## config.mk

```make
export PLATFORM = ihp-sg13g2
export DESIGN_NAME = regfile_2r1w_flat
export DESIGN_NICKNAME = d
export VERILOG_FILES = /design/src/rtl/regfile_2r1w_if.sv /design/src/rtl/regfile_2r1w.sv /design/src/flat_wrapper.sv
export SDC_FILE = /design/constraint.sdc
export NUM_CORES = 1
export LEC_CHECK = 0
export BUFFER_PORTS_ARGS = -buffer_cell sg13g2_buf_2
export CAP_MARGIN = 40
export CORE_MARGIN = 20
export CORE_UTILIZATION = 34
export CTS_BUF_LIST = sg13g2_buf_4
export CTS_CLUSTER_DIAMETER = 30
export CTS_CLUSTER_SIZE = 7
export DETAILED_ROUTE_END_ITERATION = 12
export GPL_TIMING_DRIVEN = 1
export HOLD_SLACK_MARGIN = 0.02
export PLACE_DENSITY_LB_ADDON = 0.08
export SLEW_MARGIN = 20
export SYNTH_ARGS = -nofsm -noshare
export SYNTH_HDL_FRONTEND = slang
export SYNTH_SLANG_ARGS = --single-unit
```

## constraint.sdc

```tcl
create_clock -name clk -period 2.4 [get_ports clk]
set_input_delay 0.72 -clock clk [delete_from_list [all_inputs] [get_ports clk]]
set_output_delay 0.72 -clock clk [all_outputs]
set_load 0.02 [all_outputs]
```

## src/rtl/regfile_2r1w_if.sv

```systemverilog
// Port bundle for the 2-read/1-write register file.
// The master side issues writes, reads and clear requests.
// The slave side (the register file) returns read data, strobes and busy.
interface regfile_2r1w_if #(
   parameter int MEM_WIDTH    = 8,
   parameter int ADDRESS_SIZE = 4
);
   // Write port
   logic                    wr_en;
   logic [ADDRESS_SIZE-1:0] wr_addr;
   logic [MEM_WIDTH-1:0]    wr_data;
   logic [MEM_WIDTH-1:0]    wr_mask;
   logic                    wr_err;

   // Read port 0
   logic                    rd0_en;
   logic [ADDRESS_SIZE-1:0] rd0_addr;
   logic [MEM_WIDTH-1:0]    rd0_data;
   logic                    rd0_valid;
   logic                    rd0_err;

   // Read port 1
   logic                    rd1_en;
   logic [ADDRESS_SIZE-1:0] rd1_addr;
   logic [MEM_WIDTH-1:0]    rd1_data;
   logic                    rd1_valid;
   logic                    rd1_err;

   // Clear engine control
   logic                    clear_req;
   logic                    busy;

   modport master (
      output wr_en, wr_addr, wr_data, wr_mask,
      output rd0_en, rd0_addr, rd1_en, rd1_addr,
      output clear_req,
      input  wr_err,
      input  rd0_data, rd0_valid, rd0_err,
      input  rd1_data, rd1_valid, rd1_err,
      input  busy
   );

   modport slave (
      input  wr_en, wr_addr, wr_data, wr_mask,
      input  rd0_en, rd0_addr, rd1_en, rd1_addr,
      input  clear_req,
      output wr_err,
      output rd0_data, rd0_valid, rd0_err,
      output rd1_data, rd1_valid, rd1_err,
      output busy
   );
endinterface

```

## src/rtl/regfile_2r1w.sv

```systemverilog
// Register file with two read ports and one masked write port.
// Features: registered reads with valid strobes, a write-first bypass,
// out-of-range detection, and a clear engine that walks every entry
// after reset or on request.
module regfile_2r1w #(
   parameter int                   MEM_WIDTH    = 8,
   parameter int                   ADDRESS_SIZE = 4,
   parameter int                   MEM_DEPTH    = 16,
   parameter logic [MEM_WIDTH-1:0] CLEAR_VALUE  = '0
) (
   input  logic          clk,
   input  logic          rst,
   regfile_2r1w_if.slave bus
);

   localparam logic [0:0] ST_CLEAR = 1'b0;
   localparam logic [0:0] ST_READY = 1'b1;

   localparam int NUM_RD = 2;

   // One extra bit so that MEM_DEPTH == 2**ADDRESS_SIZE is representable.
   localparam logic [ADDRESS_SIZE:0]   DEPTH_EXT = (ADDRESS_SIZE+1)'(MEM_DEPTH);
   localparam logic [ADDRESS_SIZE-1:0] LAST_IDX  = ADDRESS_SIZE'(MEM_DEPTH - 1);

   logic [MEM_WIDTH-1:0]    mem_q [MEM_DEPTH];

   logic [0:0]              state_q, state_d;
   logic [ADDRESS_SIZE-1:0] clr_idx_q, clr_idx_d;
   logic                    ready;

   logic                    wr_in_range;
   logic                    wr_fire;
   logic [MEM_WIDTH-1:0]    wr_old;
   logic [MEM_WIDTH-1:0]    wr_merged;
   logic                    wr_err_q, wr_err_d;

   // Read request inputs gathered into vectors so the ports share one generate body.
   logic [NUM_RD-1:0]                   rd_en_w;
   logic [NUM_RD-1:0][ADDRESS_SIZE-1:0] rd_addr_w;

   assign rd_en_w   = {bus.rd1_en,   bus.rd0_en};
   assign rd_addr_w = {bus.rd1_addr, bus.rd0_addr};

   assign ready    = (state_q == ST_READY);
   assign bus.busy = (state_q == ST_CLEAR);

   // Write path: range check and read-modify-write merge under the bit mask.
   assign wr_in_range = ({1'b0, bus.wr_addr} < DEPTH_EXT);
   assign wr_fire     = ready && bus.wr_en && wr_in_range;
   assign wr_old      = wr_in_range ? mem_q[bus.wr_addr] : '0;
   assign wr_merged   = (wr_old & ~bus.wr_mask) | (bus.wr_data & bus.wr_mask);
   assign wr_err_d    = ready && bus.wr_en && !wr_in_range;

   // Clear engine sequencing: walk entries 0..MEM_DEPTH-1 then return to READY.
   always_comb begin
      state_d   = state_q;
      clr_idx_d = clr_idx_q;
      if (state_q == ST_CLEAR) begin
         if (clr_idx_q == LAST_IDX) begin
            state_d   = ST_READY;
            clr_idx_d = '0;
         end else begin
            clr_idx_d = clr_idx_q + ADDRESS_SIZE'(1);
         end
      end else if (bus.clear_req) begin
         state_d   = ST_CLEAR;
         clr_idx_d = '0;
      end
   end

   // State and clear counter registers; reset restarts the clear from entry 0.
   always_ff @(posedge clk) begin
      if (rst) begin
         state_q   <= ST_CLEAR;
         clr_idx_q <= '0;
      end else begin
         state_q   <= state_d;
         clr_idx_q <= clr_idx_d;
      end
   end

   // Memory array update: the clear engine owns the port while busy, otherwise the write port.
   always_ff @(posedge clk) begin
      if (!rst) begin
         if (state_q == ST_CLEAR) begin
            mem_q[clr_idx_q] <= CLEAR_VALUE;
         end else if (wr_fire) begin
            mem_q[bus.wr_addr] <= wr_merged;
         end
      end
   end

   // Write error strobe register.
   always_ff @(posedge clk) begin
      if (rst) begin
         wr_err_q <= 1'b0;
      end else begin
         wr_err_q <= wr_err_d;
      end
   end

   assign bus.wr_err = wr_err_q;

   genvar gi;
   generate
      for (gi = 0; gi < NUM_RD; gi++) begin : g_rd
         logic                 in_range;
         logic                 bypass_hit;
         logic [MEM_WIDTH-1:0] data_q, data_d;
         logic                 valid_q, valid_d;
         logic                 err_q, err_d;

         assign in_range   = ({1'b0, rd_addr_w[gi]} < DEPTH_EXT);
         assign bypass_hit = wr_fire && (rd_addr_w[gi] == bus.wr_addr);

         // Read selection: out-of-range reads return zero, same-address writes are forwarded.
         always_comb begin
            data_d  = data_q;
            valid_d = 1'b0;
            err_d   = 1'b0;
            if (ready && rd_en_w[gi]) begin
               valid_d = 1'b1;
               if (!in_range) begin
                  data_d = '0;
                  err_d  = 1'b1;
               end else if (bypass_hit) begin
                  data_d = wr_merged;
               end else begin
                  data_d = mem_q[rd_addr_w[gi]];
               end
            end
         end

         // Read output registers; data holds when no read is accepted.
         always_ff @(posedge clk) begin
            if (rst) begin
               data_q  <= '0;
               valid_q <= 1'b0;
               err_q   <= 1'b0;
            end else begin
               data_q  <= data_d;
               valid_q <= valid_d;
               err_q   <= err_d;
            end
         end
      end
   endgenerate

   assign bus.rd0_data  = g_rd[0].data_q;
   assign bus.rd0_valid = g_rd[0].valid_q;
   assign bus.rd0_err   = g_rd[0].err_q;
   assign bus.rd1_data  = g_rd[1].data_q;
   assign bus.rd1_valid = g_rd[1].valid_q;
   assign bus.rd1_err   = g_rd[1].err_q;

endmodule

```

## src/flat_wrapper.sv

```systemverilog
// flat-port wrapper written by rule: the top's interface ports become plain ports
module regfile_2r1w_flat 
#(
   parameter int                   MEM_WIDTH    = 8,
   parameter int                   ADDRESS_SIZE = 4,
   parameter int                   MEM_DEPTH    = 16,
   parameter logic [MEM_WIDTH-1:0] CLEAR_VALUE  = '0
)
  (clk, rst, bus_wr_en, bus_wr_addr, bus_wr_data, bus_wr_mask, bus_rd0_en, bus_rd0_addr, bus_rd1_en, bus_rd1_addr, bus_clear_req, bus_wr_err, bus_rd0_data, bus_rd0_valid, bus_rd0_err, bus_rd1_data, bus_rd1_valid, bus_rd1_err, bus_busy);
  regfile_2r1w_if #(.MEM_WIDTH(MEM_WIDTH), .ADDRESS_SIZE(ADDRESS_SIZE)) bus_i ();
  input  logic clk;
  input  logic rst;
  input wire logic [$bits(bus_i.wr_en)-1:0] bus_wr_en;
  input wire logic [$bits(bus_i.wr_addr)-1:0] bus_wr_addr;
  input wire logic [$bits(bus_i.wr_data)-1:0] bus_wr_data;
  input wire logic [$bits(bus_i.wr_mask)-1:0] bus_wr_mask;
  input wire logic [$bits(bus_i.rd0_en)-1:0] bus_rd0_en;
  input wire logic [$bits(bus_i.rd0_addr)-1:0] bus_rd0_addr;
  input wire logic [$bits(bus_i.rd1_en)-1:0] bus_rd1_en;
  input wire logic [$bits(bus_i.rd1_addr)-1:0] bus_rd1_addr;
  input wire logic [$bits(bus_i.clear_req)-1:0] bus_clear_req;
  output wire logic [$bits(bus_i.wr_err)-1:0] bus_wr_err;
  output wire logic [$bits(bus_i.rd0_data)-1:0] bus_rd0_data;
  output wire logic [$bits(bus_i.rd0_valid)-1:0] bus_rd0_valid;
  output wire logic [$bits(bus_i.rd0_err)-1:0] bus_rd0_err;
  output wire logic [$bits(bus_i.rd1_data)-1:0] bus_rd1_data;
  output wire logic [$bits(bus_i.rd1_valid)-1:0] bus_rd1_valid;
  output wire logic [$bits(bus_i.rd1_err)-1:0] bus_rd1_err;
  output wire logic [$bits(bus_i.busy)-1:0] bus_busy;
  assign bus_i.wr_en = bus_wr_en;
  assign bus_i.wr_addr = bus_wr_addr;
  assign bus_i.wr_data = bus_wr_data;
  assign bus_i.wr_mask = bus_wr_mask;
  assign bus_i.rd0_en = bus_rd0_en;
  assign bus_i.rd0_addr = bus_rd0_addr;
  assign bus_i.rd1_en = bus_rd1_en;
  assign bus_i.rd1_addr = bus_rd1_addr;
  assign bus_i.clear_req = bus_clear_req;
  assign bus_wr_err = bus_i.wr_err;
  assign bus_rd0_data = bus_i.rd0_data;
  assign bus_rd0_valid = bus_i.rd0_valid;
  assign bus_rd0_err = bus_i.rd0_err;
  assign bus_rd1_data = bus_i.rd1_data;
  assign bus_rd1_valid = bus_i.rd1_valid;
  assign bus_rd1_err = bus_i.rd1_err;
  assign bus_busy = bus_i.busy;
  regfile_2r1w #(.MEM_WIDTH(MEM_WIDTH), .ADDRESS_SIZE(ADDRESS_SIZE), .MEM_DEPTH(MEM_DEPTH), .CLEAR_VALUE(CLEAR_VALUE)) u_core (.clk(clk), .rst(rst), .bus(bus_i));
endmodule
```

; ---- After elaboration in Yosys (flattened, before gate mapping)
; Memory sizes are Yosys's and may differ from the RTL's. A register that Yosys moved wholly into a read port is not among the register bits.
; Cells that the tools add are included.
[word_totals]
wordCells = 35
ram_bits = 128
output_inout_bits = 22
n_memories = 1
inputBits = 34
register_bits = 7
[mem_list]
columns = name, words, word_bits, rd, rd_clocked_by_memory_dff, wr, line_no
row1 = u_core.mem_q, 16, 8, 3, 2, 1, regfile_2r1w.sv:25  ; logic [MEM_WIDTH-1:0] mem_q [MEM_DEPTH];
[op_classes]
eq_ne = 2
bitwise = 5
n_addsub = 1
mux = 18
n_reduce_logical = 4
[ops]
columns = op, n
row1 = $and A8 B8 Y8, 2
row2 = $mux W4, 4
row3 = $mux W1, 13
row4 = $mux W8, 1
row5 = $not A8 Y8, 1
row6 = $or A8 B8 Y8, 1
row7 = $reduce_or A8 Y1, 1
row8 = $add A4 B1 Y4 const B, 1
row9 = $eq A4 B4 Y1 const B, 1
row10 = $logic_and A1 B1 Y1, 3
row11 = $ne A2 B2 Y1 const B, 1
row12 = $not A1 Y1, 1

; ---- Logic depth before layout (Yosys ltp)
; Gate-level depths: netlist of the first run.
[logic_depth]
depth_word = 7
ltp_mapped = 10
mapped_depth_nobuf = 6

; ---- Worst setup path after synthesis of the first run
; Ideal clock, no wire load.
[synth_path]
path_type = input to register
start = in rst
end = reg u_core.g_rd[1].data_q[0] (netlist: u_core.bus.rd1_data[0]) (read register of u_core.mem_q)
setup_time_ns = 0.119
slack_ns = 0.541
cell_stages = 10
path_buffers = 4
t_arrival_ns = 1.740
required_ns = 2.281
path_cell_list = buf_8 -> nand3b_1 -> buf_4 -> buf_16 -> nor2_1 -> a22oi_1 -> nor4_2 -> buf_4 -> mux2_1 -> a21o_1
[synth_lines]
columns = item, line_no
row1 = start: declaration, flat_wrapper.sv:12  ; input logic rst;
row2 = end: declaration, regfile_2r1w.sv:109  ; logic [MEM_WIDTH-1:0] data_q, data_d;

==> summary.md, run 1 <==
| Metric | Value |
|---|---|
| Number of CTS-inserted buffers | 49 |
| CORE AREA | roughly 50000 um2 |
| DR vias | slightly below 7000 |
| Drt pass-1 iters | 4 |
| Sequential area share after synthesis | 0.4151 |
| Simple-Gate Fraction of Synth Area | 0.06852 |
| XOR/XNOR share of the synthesized area | 0.009774 |
| Grt total ovfl | 0 |
| P_sw | just over 0.0009 W |
| Final Slew Violations | 0 |
| Layout cell share with drive strength beyond 1 | 0.1646 |
| Post-synthesis mux area share | 0.3875 |
| R2R Path End | u_core.bus.rd1_data[4] |
| Largest net degree at the start of global routing | 17 |
| DRC Markers | 0 |
| Unrepaired setup endpoints after global routing | no |
| Largest family of logic cells by synthesized area | multiplexers |
| Clock skew | around 0.017 ns |
| Failing checks | max-fanout violations |
| CTS Buffer Depth | 3 |
| Worst setup path start | bus_wr_addr[3] |
| Worst-Margin Slew | 0.4151 ns |
| Antenna viol nets, final | 0 |
| Crit path to | u_core.bus.rd1_data[4] |
| Comb pwr share | 0.090 |
| Post-CTS Hold Fix Bufs | 0 |
| Initial antenna violation count | 0 |
| GPL Wtd Cong | between 0.5 and 0.6 |
| Yosys top cell area share | 0.4151 |
| Mapped Cells | 732 |
| Leak pwr | 2039 nW |
| Area leader, netlist | dfrbpq_1 |
| Clock Root Buffer | buf_4 |
| Initial core utilization | 0.3497 |
| Setup crit start kind | input pin |
| IO buf count | 52 |
| Worst Reg-to-Reg Cells | 8 |
| Register bit total from synthesis | around 150 |
| Syn Std Cell Area | around 18000 um2 |
| Routed WL | 43410 um |
| Setup violators final | 0 |
| I/O pin total | 56 |
| Worst-Skew Late Latency | 0.40 ns |
| Max cap viols | 0 |
| Synth-to-layout area growth | 11.28% |
| First-pass GRT wire length | 62650 um |
| Total Nets Final | around 1100 |
| Critical R2R Launch | u_core.ready |
| Setup_tns | 0 ns |
| Maximum VDD drop | 3001 uV |
| Crit path required time | approximately 2.7 ns |
| Drt wl/cell | roughly 42 um |
| Number of global-route vias before repair | 7377 |
| Clk network pwr share | 0.274 |
| Worst-path clk slew | 0.05 ns |
| Post-synth cell types | 36 |
| Crit-path max FO | 7 |
| Final hold violations | 0 |
| CTS H-tree depth | 5 |
| Die height | roughly 270 um |
| Worst Hold Class | reg -> reg |
| GRT Overall Usage | 0.07912 |
| Syn avg cell area | between 20 and 25 um2 |
| Via density per instance | 6.600 |
| Rows | 59 |
| Worst EP arrival | roughly 2.2 ns |
| Post-synthesis compound-gate area fraction | 0.03906 |
| Worst slew margin | 0.8344 |
| Die area | 72330 um2 |
| Minimum clock period | between 1.5 and 2 ns |
| Final design utilization | 0.3892 |
| Reg-to-reg slack, setup | 0.55 ns |
| Postcts setup bufs | 0 |
| CTS tree | built |
| Status | finished with violations |
| Synth top area cells | dfrbpq_1 42%, mux4_1 21%, mux2_1 18%, buf_16 2.5%, buf_8 2.0% |
| Yosys warns | 1 |
| Iter 0 DRT Violations | a little under 400 |
| Max-fanout violation count | 1 |
| Post_cts resized | 0 |
| Critical path class | in -> reg |
| Max frequency | a little over 0.5 GHz |
| Die Wd | roughly 270 um |
| Pint | 0.004429 W |
| Estimated wirelength of the detail-placed design | roughly 33000 um |
| ANT cells | 0 |
| Fin crit share | 0.8251 |
| Critical Path Sink Type | flop |
| Pwr Density | 270.3 nW/um2 |
| Switching Share | 0.1735 |
| # Taps | 0 |
| Clock Sink Count | around 150 |
| Share of power burned in registers | 0.636 |
final cells by class:
type,count,area [um2]
clock inverter,9,48.99
multi-input combinational,483,8998
timing repair buffer,164,1464
inverter,17,94.35
clock buffer,49,711.2
tie,154,1118
fill,3115,31120
sequential,151,7397
flip-flops by register name, indices dropped and copies added, names as in the netlist:
signal                flops
u_core.bus.rd0_valid      1
u_core.bus.rd1_data       8
u_core.bus.rd1_valid      1
u_core.bus.rd0_data       8
u_core.ready              1
u_core.clr_idx_q          4
u_core.mem_q            128
logic make-up (layout without fill, tap and decap cells):
group,count (synthesis),count (layout)
muxes,275,275
DFF,151,151
and+or+nand+nor,128,128
buffers and inverters,96,239
AOI/OAI and AO/OA,68,68
xor gates and xnor gates,12,12
other,2,154
worst min path at each step:
stage	start	to	slack, ns	cells after the start
6_report	u_core.bus.rd1_data[3]	u_core.bus.rd1_data[3]	0.28	2
5_1_grt	u_core.bus.rd1_data[6]	u_core.bus.rd1_data[6]	0.31	2
4_1_cts	u_core.bus.rd1_data[3]	u_core.bus.rd1_data[3]	0.29	2
3_5_place_dp	u_core.bus.rd1_data[7]	u_core.bus.rd1_data[7]	0.28	2
3_3_place_gp	u_core.bus.rd0_data[3]	u_core.bus.rd0_data[3]	0.27	2
2_1_floorplan	u_core.mem_q[12][0]	u_core.mem_q[12][0]	0.32	1
through the flow:
step                      total power, W  instances  hold slack [ns]  setup slack, ns  area, um2
after global routing            0.005535       1027           0.3064           0.3289      19830
after detailed placement        0.003930        969           0.2778          0.01236      19070
after floorplan                 0.003844        884           0.3162           0.5413      18920
after CTS                       0.005382       1027           0.2894           0.4475      19830
after global placement          0.003928        969           0.2710          0.06623      19070
final                           0.005361       1027           0.2829           0.4197      19830
metal layers:
| metal | share of wire | wire [um] | up-vias | GRT usage |
|---|---|---|---|---|
| Metal1 | - | - | 3392 | - |
| Metal2 | 0.49 | 21290 | 3241 | 0.1873 |
| Metal3 | 0.47 | 20330 | 145 | 0.1327 |
| Metal4 | 0.041 | 1788 | 0 | 0.002078 |
| Metal5 | 0 | 0 | - | 0 |
synthesized netlist by cell type (all sizes together):
library cell and n:
nand3b 4, mux4 96, a22oi 20, nand2b 24, xnor2 5, o21ai 30
nor2 17, buf 79, mux2 179, xor2 7, or2 7, nand2 26
and2 14, nor3 11, or4 1, inv 17, nor4 2, a221oi 3
nor2b 14, tiehi 1, tielo 1, nand4 2, dfrbpq 151, a21o 6
a21oi 9, nand3 6
critical path, stage by stage:
cell and delay, ns:
buf_2 0.10, buf_2 0.17, buf_1 0.18, inv_1 0.09, o21ai_1 0.14, a21oi_1 0.07, nor4_2 0.18, buf_1 0.22
mux2_1 0.26, o21ai_1 0.11
cells in the final DEF (no fill, tap or decap), drive strengths merged, types with 7 or more instances in the layout:
master,netlist,layout
nor2,17,17
mux4,96,96
o21ai,30,30
dfrbpq,151,151
a21oi,9,9
nand2,26,26
nand2b,24,24
and2,14,14
nor3,11,11
inv,17,26
buf,79,213
mux2,179,179
tiehi,1,151
a22oi,20,20
nor2b,14,14
or2,7,7
xor2,7,7
power groups by stage:
stage / combinational, W / sequential (W) / clock, W
5_1_grt: 0.000509 / 0.00341 / 0.00162
6_report: 0.000483 / 0.00341 / 0.00147
4_1_cts: 0.000477 / 0.00341 / 0.00150
3_3_place_gp: 0.000475 / 0.00345 / 0
3_5_place_dp: 0.000476 / 0.00345 / 0
2_1_floorplan: 0.000397 / 0.00345 / 0
No activity file was read; power rests on OpenSTA's default activity.
==> inputs of run 2 (changes only) <==
clock period = 1.7 ns   (was 2.4 ns; I/O delays follow)
==> summary.md, run 2 (synthesized netlist as in run 1, its figures left out) <==
| Metric | Value |
|---|---|
| Status | finished with violations (unchanged) |
| Failing checks | max-fanout violations (unchanged) |
| CTS H-tree depth | 5 (unchanged) |
| Maximum VDD drop | 9046 uV (was 3001 uV) |
| Share of power burned in registers | 0.629 (was 0.636) |
| Critical path class | reg -> reg (was in -> reg) |
| Final setup margin | 0.1178 ns (was 0.4197 ns) |
| # Taps | 0 (unchanged) |
| Comb pwr share | 0.099 (was 0.090) |
| Largest Register | u_core.mem_q (unchanged) |
| Max-fanout violation count | 1 (unchanged) |
| Estimated wirelength of the detail-placed design | 33930 um (was 32770 um) |
| Worst-Margin Slew | 0.2847 ns (was 0.4151 ns) |
| Switching Share | 0.1749 (was 0.1735) |
| Via density per instance | 6.416 (was 6.600) |
| Drt pass-1 iters | 4 (unchanged) |
| Leak pwr | 1995 nW (was 2039 nW) |
| Drt wl/cell | 40.96 um (was 42.27 um) |
| Rows | 59 (unchanged) |
| Iter 0 DRT Violations | 360 (was 391) |
| Clock Root Buffer | buf_4 (unchanged) |
| Total Nets Final | 1102 (was 1054) |
| Antenna viol nets, final | 0 (unchanged) |
| Pre-CTS setup slack | -0.2317 ns (was 0.01236 ns) |
| Pwr Density | 364.4 nW/um2 (was 270.3 nW/um2) |
| ANT cells | 0 (unchanged) |
| Initial core utilization | 0.3497 (unchanged) |
| CTS Buffer Depth | 3 (unchanged) |
| Routed WL | 44030 um (was 43410 um) |
| Minimum clock period | 1.582 ns |
| CP Cell Sequence | nand3b_1 -> buf_8 -> mux2_1 -> buf_2 -> nand3_1 -> buf_4 -> mux2_1 (was buf_2 -> buf_2 -> buf_1 -> inv_1 -> o21ai_1 -> a21oi_1 -> nor4_2 -> buf_1 -> mux2_1 -> o21ai_1) |
| Setup violators final | 0 (unchanged) |
| Max frequency | around 0.63 GHz |
| Initial antenna violation count | 0 (unchanged) |
| CP max-delay cell | dfrbpq_1 (was mux2_1) |
| CTS tree | built (unchanged) |
| Final Slew Violations | 0 (unchanged) |
| Worst Hold Class | reg -> reg (unchanged) |
| Worst Hold Path Cells | 2 (unchanged) |
| Largest net degree at the start of global routing | 17 (unchanged) |
| Fin crit share | 0.9307 |
| GRT Overall Usage | 0.07954 (was 0.07912) |
| Die Wd | 268.9 um (unchanged) |
| Die area | 72330 um2 (unchanged) |
| Number of global-route vias before repair | 7477 (was 7377) |
| Number of CTS-inserted buffers | 49 (unchanged) |
| Crit path depth | 7 (was 10) |
| Commonest cells after routing, fill and taps aside | 179 x mux2_1, 151 x dfrbpq_1, 151 x tiehi (unchanged) |
| P_sw | 0.001339 W (was 0.0009301 W) |
| Flip-flop count of the largest register after layout | 128 (unchanged) |
| Grt total ovfl | 0 (unchanged) |
| Max cap viols | 0 (unchanged) |
| Unrepaired setup endpoints after global routing | no (unchanged) |
| First-pass GRT wire length | 63000 um (was 62650 um) |
| Cell family with most CP delay | buffers and inverters (unchanged) |
| Postcts setup bufs | 0 (unchanged) |
| Clock skew | 0.01270 ns (was 0.01677 ns) |
| Critical path's most frequent cell | mux2_1 |
| I/O pin total | 56 (unchanged) |
| DRC Markers | 0 (unchanged) |
| Worst-Skew Late Latency | 0.40 ns (about the same) |
| Critical Path Sink Type | flop (unchanged) |
| Layout cell share with drive strength beyond 1 | 0.2149 (was 0.1646) |
| Cell Area, Placed | 20240 um2 (was 19070 um2) |
| Pint | 0.006313 W (was 0.004429 W) |
| Delay of the slowest critical-path stage | 0.28 ns (was 0.26 ns) |
| Critical path buffer and inverter count | 3 (was 5) |
| Clock Sink Count | 151 (unchanged) |
| Worst Reg-to-Reg Cells | 7 (was 8) |
| Final Cell Area | 21010 um2 (was 19830 um2) |
| Most common cell after layout, fill and taps aside | mux2_1 (unchanged) |
| Clk network pwr share | 0.273 (was 0.274) |
| Crit path required time | 1.98 ns (was 2.66 ns) |
| Synth-to-layout area growth | 17.88% (was 11.28%) |
| GPL Wtd Cong | 0.4946 (was 0.5086) |
| Setup crit start kind | flop (was input pin) |
| CORE AREA | 50960 um2 (unchanged) |
| Worst slew margin | 0.8864 (was 0.8344) |
| Worst EP arrival | 1.86 ns (was 2.24 ns) |
| DR vias | 6897 (was 6778) |
| Die height | 268.9 um (unchanged) |
| Crit-path max FO | 8 (was 7) |
| Final hold violations | 0 (unchanged) |
| IO buf count | 52 (unchanged) |
| Worst-path clk slew | 0.05 ns (about the same) |
==> run 2: cell count changes in the layout (fill, tap and decap cells not counted), sizes merged <==
cell,change
buf,+48
==> run 2: worst min-delay path: cells and delay by family (launching register included) <==
family	cells	cell delay, ns
AOI/OAI and AO/OA	1	0.04
and+or+nand+nor	1	0.04
DFF	1	0.18
==> run 2: path summary, 6_finish.rpt <==
kind	from	end	slack (ns)
worst min register to register	u_core.bus.rd1_data[6]	u_core.bus.rd1_data[6]	0.28
worst min-delay path	u_core.bus.rd1_data[6]	u_core.bus.rd1_data[6]	0.28
worst max register to register	u_core.ready	u_core.mem_q[11][1]	0.12
worst max-delay path	u_core.ready	u_core.mem_q[11][1]	0.12
==> run 2: repair_timing <==
action                                 4_1_cts  5_1_grt
setup endpoints to repair                    0        8
endpoints found under the hold margin        0        0
hold buffers                                 0        0
gates resized for setup                      0        1
==> run 2: layout make-up <==
type	count	area (um2)
tie cells	154	1118
repair buffers	212	2635
fillers	3056	29950
inverters	17	94.35
flip-flops and latches	151	7397
clock inverters	9	48.99
multi-input cells	483	9003
clock buffers	49	711.2
==> run 2: stage by stage <==
| step | power, W | cells | util | hold slack, ns | TNS [ns] |
|---|---|---|---|---|---|
| floorplan | 0.005427 | 884 | - | 0.3162 | 0 |
| global placement | 0.005620 | 1017 | 0.3972 | 0.2714 | -16.99 |
| detailed placement | 0.005620 | 1017 | 0.3972 | 0.2764 | -17.01 |
| CTS | 0.007688 | 1075 | 0.4122 | 0.2894 | 0 |
| global route | 0.007881 | 1075 | 0.4123 | 0.3126 | 0 |
| finish | 0.007654 | 1075 | 0.4123 | 0.2846 | 0 |
==> run 2: power groups by stage <==
| stage | logic (W) | registers (W) | clock network (W) |
|---|---|---|---|
| 6_report | 0.000755 | 0.00481 | 0.00209 |
| 5_1_grt | 0.000795 | 0.00481 | 0.00228 |
| 3_3_place_gp | 0.000745 | 0.00487 | 0 |
| 2_1_floorplan | 0.000561 | 0.00487 | 0 |
| 3_5_place_dp | 0.000746 | 0.00487 | 0 |
| 4_1_cts | 0.000748 | 0.00481 | 0.00213 |
==> run 2: layer usage <==
metal,track usage,wire (um),vias up
Metal5,0,0,-
Metal1,-,-,3494
Metal2,0.1842,22120,3320
Metal4,0.002672,1105,2
Metal3,0.1361,20800,81
==> inputs of run 3 (changes only) <==
RECOVER_POWER = 50   (was default)
==> summary.md, run 3 (synthesized netlist as in run 1, its figures left out) <==
| Metric | Value |
|---|---|
| Status | finished with violations (unchanged) |
| Failing checks | max-fanout violations (unchanged) |
| Grt total ovfl | 0 (unchanged) |
| Max-fanout violation count | 1 (unchanged) |
| Commonest cells after routing, fill and taps aside | 179 x mux2_1, 151 x dfrbpq_1, 151 x tiehi (unchanged) |
| Synth-to-layout area growth | 17.03% (was 17.88%) |
| Worst-Margin Slew | 0.2759 ns (was 0.2847 ns) |
| Largest net degree at the start of global routing | 17 (unchanged) |
| Pwr Density | 366.6 nW/um2 (was 364.4 nW/um2) |
| Die area | 72330 um2 (unchanged) |
| Worst-Skew Late Latency | 0.40 ns (about the same) |
| Routed WL | 44020 um (was 44030 um) |
| Most common cell after layout, fill and taps aside | mux2_1 (unchanged) |
| Maximum VDD drop | 9023 uV (was 9046 uV) |
| CORE AREA | 50960 um2 (unchanged) |
| Minimum clock period | 1.580 ns (was 1.582 ns) |
| Via density per instance | 6.473 (was 6.416) |
| Clock Sink Count | 151 (unchanged) |
| Rows | 59 (unchanged) |
| Clock Root Buffer | buf_4 (unchanged) |
| Worst slew margin | 0.8900 (was 0.8864) |
| Wire length on Metal2 | 21970 um (was 22120 um) |
| Fin crit share | 0.9297 (was 0.9307) |
| Estimated wirelength of the detail-placed design | 33930 um (unchanged) |
| Worst Hold Class | reg -> reg (unchanged) |
| GRT Overall Usage | 0.07954 (unchanged) |
| CTS Buffer Depth | 3 (unchanged) |
| Critical path class | reg -> reg (unchanged) |
| IO buf count | 52 (unchanged) |
| # Taps | 0 (unchanged) |
| Area of the multi-input gates | 8992 um2 (was 9003 um2) |
| Worst-path clk slew | 0.05 ns (about the same) |
| Max cap viols | 0 (unchanged) |
| CTS H-tree depth | 5 (unchanged) |
| CTS tree | built (unchanged) |
| DR WL Metal4 | 1234 um (was 1105 um) |
| First-pass GRT wire length | 63000 um (unchanged) |
| Largest Register | u_core.mem_q (unchanged) |
| Critical R2R Launch | u_core.ready (unchanged) |
| Max frequency | 0.6327 GHz (was 0.6320 GHz) |
| GPL Wtd Cong | 0.4946 (unchanged) |
| Die height | 268.9 um (unchanged) |
| Leak pwr | 2000 nW (was 1995 nW) |
| I/O pin total | 56 (unchanged) |
| Setup_tns | 0 ns (unchanged) |
| Iter 0 DRT Violations | 340 (was 360) |
| Postcts setup bufs | 0 (unchanged) |
| Filler Cells Inserted | 3070 (was 3056) |
| Total Nets Final | 1102 (unchanged) |
| Setup crit start kind | flop (unchanged) |
| Die Wd | 268.9 um (unchanged) |
| Worst EP arrival | 1.85 ns (was 1.86 ns) |
| Flip-flop count of the largest register after layout | 128 (unchanged) |
| Unrepaired setup endpoints after global routing | no (unchanged) |
| Crit-path max FO | 8 (unchanged) |
| Metal3 routed WL | 20820 um (was 20800 um) |
| Clock skew | 0.01218 ns (was 0.01270 ns) |
| Antenna viol nets, final | 0 (unchanged) |
| Crit path required time | 1.97 ns (was 1.98 ns) |
| Hold path startpoint | u_core.bus.rd1_data[6] (unchanged) |
| Worst setup path start | u_core.ready (unchanged) |
| ANT cells | 0 (unchanged) |
| Setup violators final | 0 (unchanged) |
| Final Slew Violations | 0 (unchanged) |
| Final hold violations | 0 (unchanged) |
| Seq. cell area | 7397 um2 (unchanged) |
| Drt pass-1 iters | 4 (unchanged) |
| Initial antenna violation count | 0 (unchanged) |
| Initial core utilization | 0.3497 (unchanged) |
| Layout cell share with drive strength beyond 1 | 0.1879 (was 0.2149) |
| Number of CTS-inserted buffers | 49 (unchanged) |
| Number of global-route vias before repair | 7477 (unchanged) |
| DR vias | 6959 (was 6897) |
| Final design utilization | 0.4093 (was 0.4123) |
| DRC Markers | 0 (unchanged) |
| Drt wl/cell | 40.95 um (was 40.96 um) |
| Critical Path Sink Type | flop (unchanged) |
## run 3: cell count changes in the layout (fill, tap and decap cells not counted)
cell,previous run,this run
buf_4,86,75
nor4_1,0,1
buf_2,84,69
buf_1,55,83
nor4_2,2,1
buf_8,32,30
## run 3: layout make-up
type,instances,share of cell area
clock inverters,9,0.002349
clock buffers,49,0.03410
multi-input cells,483,0.4311
flip-flops and latches,151,0.3547
repair buffers,212,0.1196
tie cells,154,0.05359
inverters,17,0.004524
## run 3: timing repair
item / CTS / global route
hold buffers: 0 / 0
endpoints found under the setup margin: 0 / 8
gates resized for setup: 0 / 1
## run 3: through the flow
stage	instance area, um2	hold slack [ns]	worst slack, ns	total power [W]	std cells
finish	20860	0.2817	0.1196	0.007646	1075
global route	20860	0.3120	0.01268	0.007875	1075
CTS	21000	0.2894	0.08365	0.007688	1075
detailed placement	20240	0.2764	-0.2317	0.005620	1017
global placement	20240	0.2714	-0.2567	0.005620	1017
floorplan	18920	0.3162	0.05131	0.005427	884
## run 3: routing by layer
metal / global-route usage / up-vias / share of wire
Metal5: 0 / - / 0
Metal4: 0.002672 / 0 / 0.028
Metal3: 0.1361 / 109 / 0.47
Metal2: 0.1842 / 3358 / 0.50
Metal1: - / 3492 / -
## run 3: final timing paths
| kind | cells past startpoint | endpoint | slack, ns |
|---|---|---|---|
| setup / recovery | 8 | u_core.mem_q[14][4] | 0.12 |
| hold / removal | 2 | u_core.bus.rd1_data[6] | 0.28 |
| setup reg to reg | 8 | u_core.mem_q[14][4] | 0.12 |
| hold reg to reg | 2 | u_core.bus.rd1_data[6] | 0.28 |
## run 3: critical path, cell delays in order (launching register included)
cell      delay (ns)
dfrbpq_1        0.28
nand3b_1        0.17
buf_8           0.12
mux2_1          0.18
buf_1           0.12
nor2b_2         0.10
nand2b_1        0.18
buf_8           0.15
mux2_1          0.14
## run 3: report_power, final
group          internal [W]  switching, W
registers           0.00480     0.0000100
logic              0.000437      0.000313
clock network       0.00107       0.00101
